### config.mk
export PLATFORM = ihp-sg13g2
export DESIGN_NAME = fixed_vmac_flat
export DESIGN_NICKNAME = d
export VERILOG_FILES = /design/src/rtl/fixed_vmac_if.sv /design/src/rtl/fixed_vmac.sv /design/src/flat_wrapper.sv
export SDC_FILE = /design/constraint.sdc
export NUM_CORES = 2
export LEC_CHECK = 0
export BUFFER_PORTS_ARGS = -buffer_cell sg13g2_buf_4
export CORE_ASPECT_RATIO = 1.4
export CORE_MARGIN = 25
export CORE_UTILIZATION = 40
export DETAILED_ROUTE_END_ITERATION = 10
export GPL_ROUTABILITY_DRIVEN = 0
export SYNTH_ARGS = -nofsm -noshare
export SYNTH_HDL_FRONTEND = slang
export SYNTH_SLANG_ARGS = --single-unit
### constraint.sdc
create_clock -name clk -period 9.9 [get_ports clk]
set_clock_uncertainty 0.2 [all_clocks]
set_input_delay 1.98 -clock clk [delete_from_list [all_inputs] [get_ports clk]]
set_output_delay 1.98 -clock clk [all_outputs]
set_load 0.005 [all_outputs]
### src/rtl/fixed_vmac_if.sv
`default_nettype none
// ============================================================================
// Module   : fixed_vmac_if
// Brief    : A/B operand channels and the result channel of fixed_vmac.
//            The master drives operands and out_ready. The slave (the MAC)
//            drives the ready signals and the result.
// Revision : 1.0 - initial release
// ============================================================================
interface fixed_vmac_if #(
  parameter int LANES = 4,
  parameter int WA    = 12,
  parameter int WB    = 8,
  parameter int WO    = 45,
  parameter int CNTW  = 16
);
  logic [LANES*WA-1:0] A_data;
  logic                A_valid;
  logic                A_ready;
  logic                A_last;
  logic [LANES*WB-1:0] B_data;
  logic                B_valid;
  logic                B_ready;
  logic                B_last;
  logic [WO-1:0]       out_data;
  logic                out_valid;
  logic                out_ready;
  logic                out_last;
  logic [CNTW-1:0]     out_count;
  logic                last_mismatch;
  logic                overflow;
  logic                underflow;

  modport master (
    output A_data, A_valid, A_last, B_data, B_valid, B_last, out_ready,
    input  A_ready, B_ready, out_data, out_valid, out_last, out_count,
           last_mismatch, overflow, underflow
  );

  modport slave (
    input  A_data, A_valid, A_last, B_data, B_valid, B_last, out_ready,
    output A_ready, B_ready, out_data, out_valid, out_last, out_count,
           last_mismatch, overflow, underflow
  );
endinterface
`default_nettype wire

### src/rtl/fixed_vmac.sv
`default_nettype none
// ============================================================================
// Module   : fixed_vmac
// Brief    : Multi-lane fixed-point multiply-accumulate. Each accepted beat
//            adds the sum of LANES signed products to a frame accumulator.
//            At frame end the sum is resized to Q(WIO).(WFO). Rounding and
//            saturation are optional.
// Revision : 1.0 - initial release
// ============================================================================
module fixed_vmac #(
  parameter int LANES = 4,
  parameter int WI1   = 4,
  parameter int WF1   = 8,
  parameter int WI2   = 3,
  parameter int WF2   = 5,
  parameter int WIO   = 15,
  parameter int WFO   = 30,
  parameter int EXTRA = 16,
  parameter int CNTW  = 16
) (
  input  wire logic clk,
  input  wire logic reset,
  input  wire logic round_en,
  input  wire logic OF_saturation,
  input  wire logic UF_saturation,
  fixed_vmac_if.slave bus
);
  localparam int WA   = WI1 + WF1;
  localparam int WB   = WI2 + WF2;
  localparam int WP   = WA + WB;
  localparam int F    = WF1 + WF2;
  localparam int WS   = WP + $clog2(LANES);
  localparam int WACC = WS + EXTRA;
  localparam int WO   = WIO + WFO;
  localparam int SHL  = (WFO >= F) ? (WFO - F) : 0;
  localparam int SHR  = (WFO <  F) ? (F - WFO) : 0;
  // Resize is done in a width that holds the shifted value plus a rounding
  // carry and always exceeds the output width, so the range compare is exact.
  localparam int WR0  = WACC + SHL + 1;
  localparam int WR   = (WR0 > WO + 1) ? WR0 : WO + 1;
  localparam logic signed [WR-1:0] C_MAX = {{(WR-WO+1){1'b0}}, {(WO-1){1'b1}}};
  localparam logic signed [WR-1:0] C_MIN = {{(WR-WO+1){1'b1}}, {(WO-1){1'b0}}};
  // The frame-ending beat takes four edges (S1..S4) to land in the accumulator.
  localparam logic [2:0] DRAIN_CYCLES = 3'd4;

  typedef enum logic [1:0] {IDLE = 2'd0, ACC = 2'd1, DRAIN = 2'd2, OUT = 2'd3} state_t;

  state_t                    state_q, state_d;
  logic [LANES*WA-1:0]       a_q, a_d;
  logic [LANES*WB-1:0]       b_q, b_d;
  logic signed [WP-1:0]      prod_q [LANES];
  logic signed [WP-1:0]      prod_d [LANES];
  logic signed [WS-1:0]      sum_q, sum_d;
  logic signed [WACC-1:0]    acc_q, acc_d;
  logic [CNTW-1:0]           cnt_q, cnt_d;
  logic [2:0]                dcnt_q, dcnt_d;
  logic [WO-1:0]             data_q, data_d;
  logic                      ovf_q, ovf_d, unf_q, unf_d, mism_q, mism_d;

  logic                      w_ready, w_accept;
  logic signed [WR-1:0]      w_half, w_ext, w_sum, w_val;
  logic                      w_ovf, w_unf;
  logic [WO-1:0]             w_res;

  generate
    if (SHR > 0) begin : g_round
      assign w_half = WR'(1) <<< (SHR - 1);
    end else begin : g_no_round
      assign w_half = '0;
    end
  endgenerate

  assign w_ready  = (state_q == ACC);
  assign w_accept = w_ready & bus.A_valid & bus.B_valid;

  // S2 lane products and S3 lane sum, both from the previous stage registers
  always_comb begin
    sum_d = '0;
    for (int i = 0; i < LANES; i++) begin
      prod_d[i] = WP'($signed(a_q[i*WA +: WA])) * WP'($signed(b_q[i*WB +: WB]));
      sum_d     = sum_d + WS'(prod_q[i]);
    end
  end

  // Resize the accumulator: align the binary point, optionally round, saturate
  always_comb begin
    w_ext = WR'(acc_q);
    w_sum = w_ext + (round_en ? w_half : '0);
    w_val = (w_sum >>> SHR) <<< SHL;
    w_ovf = (w_val > C_MAX);
    w_unf = (w_val < C_MIN);
    w_res = w_val[WO-1:0];
    if (w_ovf && OF_saturation) w_res = C_MAX[WO-1:0];
    if (w_unf && UF_saturation) w_res = C_MIN[WO-1:0];
  end

  // Frame control, operand capture and accumulation
  always_comb begin
    state_d = state_q;
    a_d     = '0;
    b_d     = '0;
    acc_d   = acc_q + WACC'(sum_q);
    cnt_d   = cnt_q;
    dcnt_d  = dcnt_q;
    data_d  = data_q;
    ovf_d   = ovf_q;
    unf_d   = unf_q;
    mism_d  = mism_q;
    case (state_q)
      IDLE: state_d = ACC;
      ACC: begin
        if (w_accept) begin
          // Idle cycles feed zeros into S1, so the accumulator adds nothing.
          a_d = bus.A_data;
          b_d = bus.B_data;
          if (cnt_q != {CNTW{1'b1}}) cnt_d = cnt_q + 1'b1;
          if (bus.A_last | bus.B_last) begin
            state_d = DRAIN;
            dcnt_d  = DRAIN_CYCLES;
            mism_d  = bus.A_last ^ bus.B_last;
          end
        end
      end
      DRAIN: begin
        if (dcnt_q == 3'd0) begin
          state_d = OUT;
          data_d  = w_res;
          ovf_d   = w_ovf;
          unf_d   = w_unf;
        end else begin
          dcnt_d = dcnt_q - 3'd1;
        end
      end
      OUT: begin
        if (bus.out_ready) begin
          state_d = ACC;
          acc_d   = '0;
          cnt_d   = '0;
        end
      end
      default: state_d = IDLE;
    endcase
  end

  // State and pipeline registers
  always_ff @(posedge clk) begin
    if (reset) begin
      state_q <= IDLE;
      a_q     <= '0;
      b_q     <= '0;
      for (int i = 0; i < LANES; i++) prod_q[i] <= '0;
      sum_q   <= '0;
      acc_q   <= '0;
      cnt_q   <= '0;
      dcnt_q  <= '0;
      data_q  <= '0;
      ovf_q   <= 1'b0;
      unf_q   <= 1'b0;
      mism_q  <= 1'b0;
    end else begin
      state_q <= state_d;
      a_q     <= a_d;
      b_q     <= b_d;
      for (int i = 0; i < LANES; i++) prod_q[i] <= prod_d[i];
      sum_q   <= sum_d;
      acc_q   <= acc_d;
      cnt_q   <= cnt_d;
      dcnt_q  <= dcnt_d;
      data_q  <= data_d;
      ovf_q   <= ovf_d;
      unf_q   <= unf_d;
      mism_q  <= mism_d;
    end
  end

  assign bus.A_ready       = w_ready;
  assign bus.B_ready       = w_ready;
  assign bus.out_valid     = (state_q == OUT);
  assign bus.out_last      = (state_q == OUT);
  assign bus.out_data      = data_q;
  assign bus.out_count     = cnt_q;
  assign bus.overflow      = ovf_q;
  assign bus.underflow     = unf_q;
  assign bus.last_mismatch = mism_q;
endmodule
`default_nettype wire

### src/flat_wrapper.sv
// flat-port wrapper written by rule: the top's interface ports become plain ports
module fixed_vmac_flat 
#(
  parameter int LANES = 4,
  parameter int WI1   = 4,
  parameter int WF1   = 8,
  parameter int WI2   = 3,
  parameter int WF2   = 5,
  parameter int WIO   = 15,
  parameter int WFO   = 30,
  parameter int EXTRA = 16,
  parameter int CNTW  = 16
)
  (clk, reset, round_en, OF_saturation, UF_saturation, bus_A_data, bus_A_valid, bus_A_last, bus_B_data, bus_B_valid, bus_B_last, bus_out_ready, bus_A_ready, bus_B_ready, bus_out_data, bus_out_valid, bus_out_last, bus_out_count, bus_last_mismatch, bus_overflow, bus_underflow);
  fixed_vmac_if #(.LANES(LANES), .WA(12), .WB(8), .WO(45), .CNTW(CNTW)) bus_i ();
  input  wire logic clk;
  input  wire logic reset;
  input  wire logic round_en;
  input  wire logic OF_saturation;
  input  wire logic UF_saturation;
  input wire logic [$bits(bus_i.A_data)-1:0] bus_A_data;
  input wire logic [$bits(bus_i.A_valid)-1:0] bus_A_valid;
  input wire logic [$bits(bus_i.A_last)-1:0] bus_A_last;
  input wire logic [$bits(bus_i.B_data)-1:0] bus_B_data;
  input wire logic [$bits(bus_i.B_valid)-1:0] bus_B_valid;
  input wire logic [$bits(bus_i.B_last)-1:0] bus_B_last;
  input wire logic [$bits(bus_i.out_ready)-1:0] bus_out_ready;
  output wire logic [$bits(bus_i.A_ready)-1:0] bus_A_ready;
  output wire logic [$bits(bus_i.B_ready)-1:0] bus_B_ready;
  output wire logic [$bits(bus_i.out_data)-1:0] bus_out_data;
  output wire logic [$bits(bus_i.out_valid)-1:0] bus_out_valid;
  output wire logic [$bits(bus_i.out_last)-1:0] bus_out_last;
  output wire logic [$bits(bus_i.out_count)-1:0] bus_out_count;
  output wire logic [$bits(bus_i.last_mismatch)-1:0] bus_last_mismatch;
  output wire logic [$bits(bus_i.overflow)-1:0] bus_overflow;
  output wire logic [$bits(bus_i.underflow)-1:0] bus_underflow;
  assign bus_i.A_data = bus_A_data;
  assign bus_i.A_valid = bus_A_valid;
  assign bus_i.A_last = bus_A_last;
  assign bus_i.B_data = bus_B_data;
  assign bus_i.B_valid = bus_B_valid;
  assign bus_i.B_last = bus_B_last;
  assign bus_i.out_ready = bus_out_ready;
  assign bus_A_ready = bus_i.A_ready;
  assign bus_B_ready = bus_i.B_ready;
  assign bus_out_data = bus_i.out_data;
  assign bus_out_valid = bus_i.out_valid;
  assign bus_out_last = bus_i.out_last;
  assign bus_out_count = bus_i.out_count;
  assign bus_last_mismatch = bus_i.last_mismatch;
  assign bus_overflow = bus_i.overflow;
  assign bus_underflow = bus_i.underflow;
  fixed_vmac #(.LANES(LANES), .WI1(WI1), .WF1(WF1), .WI2(WI2), .WF2(WF2), .WIO(WIO), .WFO(WFO), .EXTRA(EXTRA), .CNTW(CNTW)) u_core (.clk(clk), .reset(reset), .round_en(round_en), .OF_saturation(OF_saturation), .UF_saturation(UF_saturation), .bus(bus_i));
endmodule
==> results_dict.tcl <==
set metrics [dict create \
    run_status "completed" \
    syn_area_um2 57150 \
    drv_fanout 0 \
    crit_start "u_core.a_q[1]" \
    cts.sinks 273 \
    min_path_type "reg -> reg" \
    n_fill_cell 9024 \
    ys.warnings.count 1 \
    rsz0062_at_grt "false" \
    antenna_left 0 \
    syn_inst 4757 \
    vias 28980 \
    die_w_um 369.5 \
    port_buffers 156 \
    dr.pass1.iters 5 \
    antenna_found_initial 0 \
    synthTopCellsByArea "dfrbpq_1 (23%), xnor2_1 (16%), nand2_1 (8.1%), o21ai_1 (7.1%), nor2_1 (6.4%)" \
    cts_max_level 3 \
    crit_type "reg -> reg" \
    critPathCapture "u_core.prod_q[0][18]" \
    max_freq_mhz 227.6 \
    diodes 0 \
    drcViolationCount 0 \
    initialDrtViolationCount 1774 \
    hold_viol_final 0 \
    ys_ff_latch 273 \
    synth_largest_area_cell "dfrbpq_1" \
    setup_viol 0 \
    layout.nets 5042 \
    wirelength_um 106000 \
    core_region_area_um2 141000 \
    cts_tree "built" \
    grt_max_degree 9 \
    grt_pass1_vias 27340 \
    synth_top_area_share_pct 23.40 \
    drv_slew 0 \
    vdd_drop_max_uv 7574 \
    rrSetupSlack_ns 5.51 \
    ctsRootBufferMaster "buf_16" \
    place_ws_ns 5.547 \
    die_h_um 497.2 \
    cp.arrival_ns 4.36 \
    postCtsSetupRepairBufs 0 \
    grt_usage_pct 7.310 \
    hold_slack_ns 0.09255 \
    r2r_end "u_core.prod_q[0][18]" \
    clock_latency_ns 0.29 \
    postCtsHoldBufs 0 \
    cts_buffer_depth 3 \
    yosysSeqAreaShare_pct 23.40 \
    r2r_start "u_core.a_q[1]" \
    layout_commonest_cell "nand2_1" \
    cap_violations 0 \
    initial_core_util_pct 40.54 \
    dp_hpwl_um 86560 \
    drive_above_1_share_pct 4.499 \
    cts_resized 0 \
    fin_ws_ns 5.506 \
    crit_required_ns 9.86 \
    worst_setup_path_start_kind "flop" \
    final.period_utilization_pct 44.39 \
    area_growth_pct 6.433 \
    p_per_area_nw_per_um2 45.95 \
    io_pins 158 \
    dieArea_um2 183700 \
    cts_made_buffers 44 \
    mostFrequentLayoutCells "nand2_1 (638), xnor2_1 (619), nor2_1 (500), o21ai_1 (447), a21oi_1 (289)" \
    overflow 0 \
    end_kind "flop" \
    tightestPinTransition_ns 0.4996 \
    fin_area_um2 60820 \
    routedWlPerCell_um 21.38 \
    rows 117 \
    critPathMaxFanout 8 \
    worst-r2r-cell-count 23 \
    synthFlopType "dfrbpq_1" \
    dpl_cell_area_um2 58550 \
    path_clk_slew_ns 0.03 \
    syn_avg_cell_area_um2 12.01 \
    max-slew-margin-rel_pct 80.08 \
    fin_crit_ns 4.394 \
    grt_first_pass_wirelength_um 168000 \
    n_tap_cell 0 \
    tns_ns 0 \
    synth.distinct_cells 35 \
    leakage_nw 5227 \
    vias_per_cell 5.846 \
]
report_power, final:
group	internal [mW]	switching, mW
registers	1.52	0.0140
logic	0.0641	0.0902
clock network	0.734	0.370
registers in the layout (all words and copies together) (netlist names):
signal / cells
u_core.bus.out_count: 16
u_core.sum_q: 22
u_core.dcnt_q: 3
u_core.acc_q: 38
u_core.bus.overflow: 1
u_core.bus.out_data: 29
u_core.bus.last_mismatch: 1
u_core.prod_q: 80
u_core.b_q: 32
u_core.state_q: 2
u_core.a_q: 48
u_core.bus.underflow: 1
Yosys cell counts (100+ instances only):
library cell  number
nand2_1          638
xnor2_1          619
nor2_1           500
o21ai_1          447
buf_1            369
a21oi_1          289
dfrbpq_1         273
and2_1           220
xor2_1           184
inv_1            143
nand2b_1         134
a22oi_1          107
nand3_1          101
or2_1            100
through the flow:
step	instances	power, mW	utilization (%)
after floorplan	5029	1.653	-
after global placement	4906	1.696	41.54
after detailed placement	4906	1.698	41.54
after CTS	4957	2.815	43.15
after global routing	4957	2.879	43.15
final	4957	2.795	43.15
cells by family after synthesis:
| group | count (synthesis) | share of synthesized area (%) |
|---|---|---|
| muxes | 17 | 0.5398 |
| buffers and inverters | 661 | 9.361 |
| AOI/OAI and AO/OA | 986 | 17.12 |
| other | 1 | 0.01270 |
| and+or+nand+nor | 2016 | 29.17 |
| DFF | 273 | 23.40 |
| xor gates and xnor gates | 803 | 20.40 |
metal layers:
layer / wire, um / vias up / track usage, %
Metal1: - / 15760 / -
Metal2: 61950 / 12580 / 20.07
Metal3: 39220 / 641 / 9.903
Metal4: 4785 / 4 / 0.2993
Metal5: 11 / - / 0
layout make-up:
| type | instances | area (um^2) | area share (%) |
|---|---|---|---|
| clock buffers | 50 | 2268 | 3.729 |
| clock inverters | 1 | 5.443 | 0.008949 |
| inverters | 143 | 778.4 | 1.280 |
| multi-input cells | 3822 | 38420 | 63.16 |
| flip-flops and latches | 273 | 13370 | 21.99 |
| tie cells | 273 | 1981 | 3.258 |
| repair buffers | 395 | 3999 | 6.575 |
critical path, stage by stage, from the launching register on:
cell	delay (ns)
dfrbpq_1	0.23
buf_1	0.20
buf_1	0.19
nand4_1	0.30
xnor2_1	0.18
xnor2_1	0.19
nand2_1	0.09
a21o_1	0.14
o21ai_1	0.15
nand4_1	0.15
a21o_1	0.19
nor2_2	0.10
a221oi_1	0.06
nor4_1	0.45
a22oi_1	0.28
a221oi_1	0.21
a221oi_1	0.08
o21ai_1	0.16
a21o_1	0.17
a21oi_1	0.07
o21ai_1	0.14
a21oi_1	0.14
xnor2_1	0.14
nor2_1	0.06
worst min-delay path by stage:
stage,from,endpoint,slack (ns),depth (start not counted)
final,u_core.bus.out_data[42],u_core.bus.out_data[42],0.09,2
after global placement,u_core.bus.out_data[22],u_core.bus.out_data[22],0.09,2
after global routing,u_core.bus.out_data[41],u_core.bus.out_data[41],0.11,2
after detailed placement,u_core.bus.out_data[40],u_core.bus.out_data[40],0.09,2
after CTS,u_core.bus.out_data[37],u_core.bus.out_data[37],0.1,2
after floorplan,u_core.bus.out_count[15],u_core.bus.out_count[15],0.08,2
Note: power is estimated with default switching activity, not from simulation.
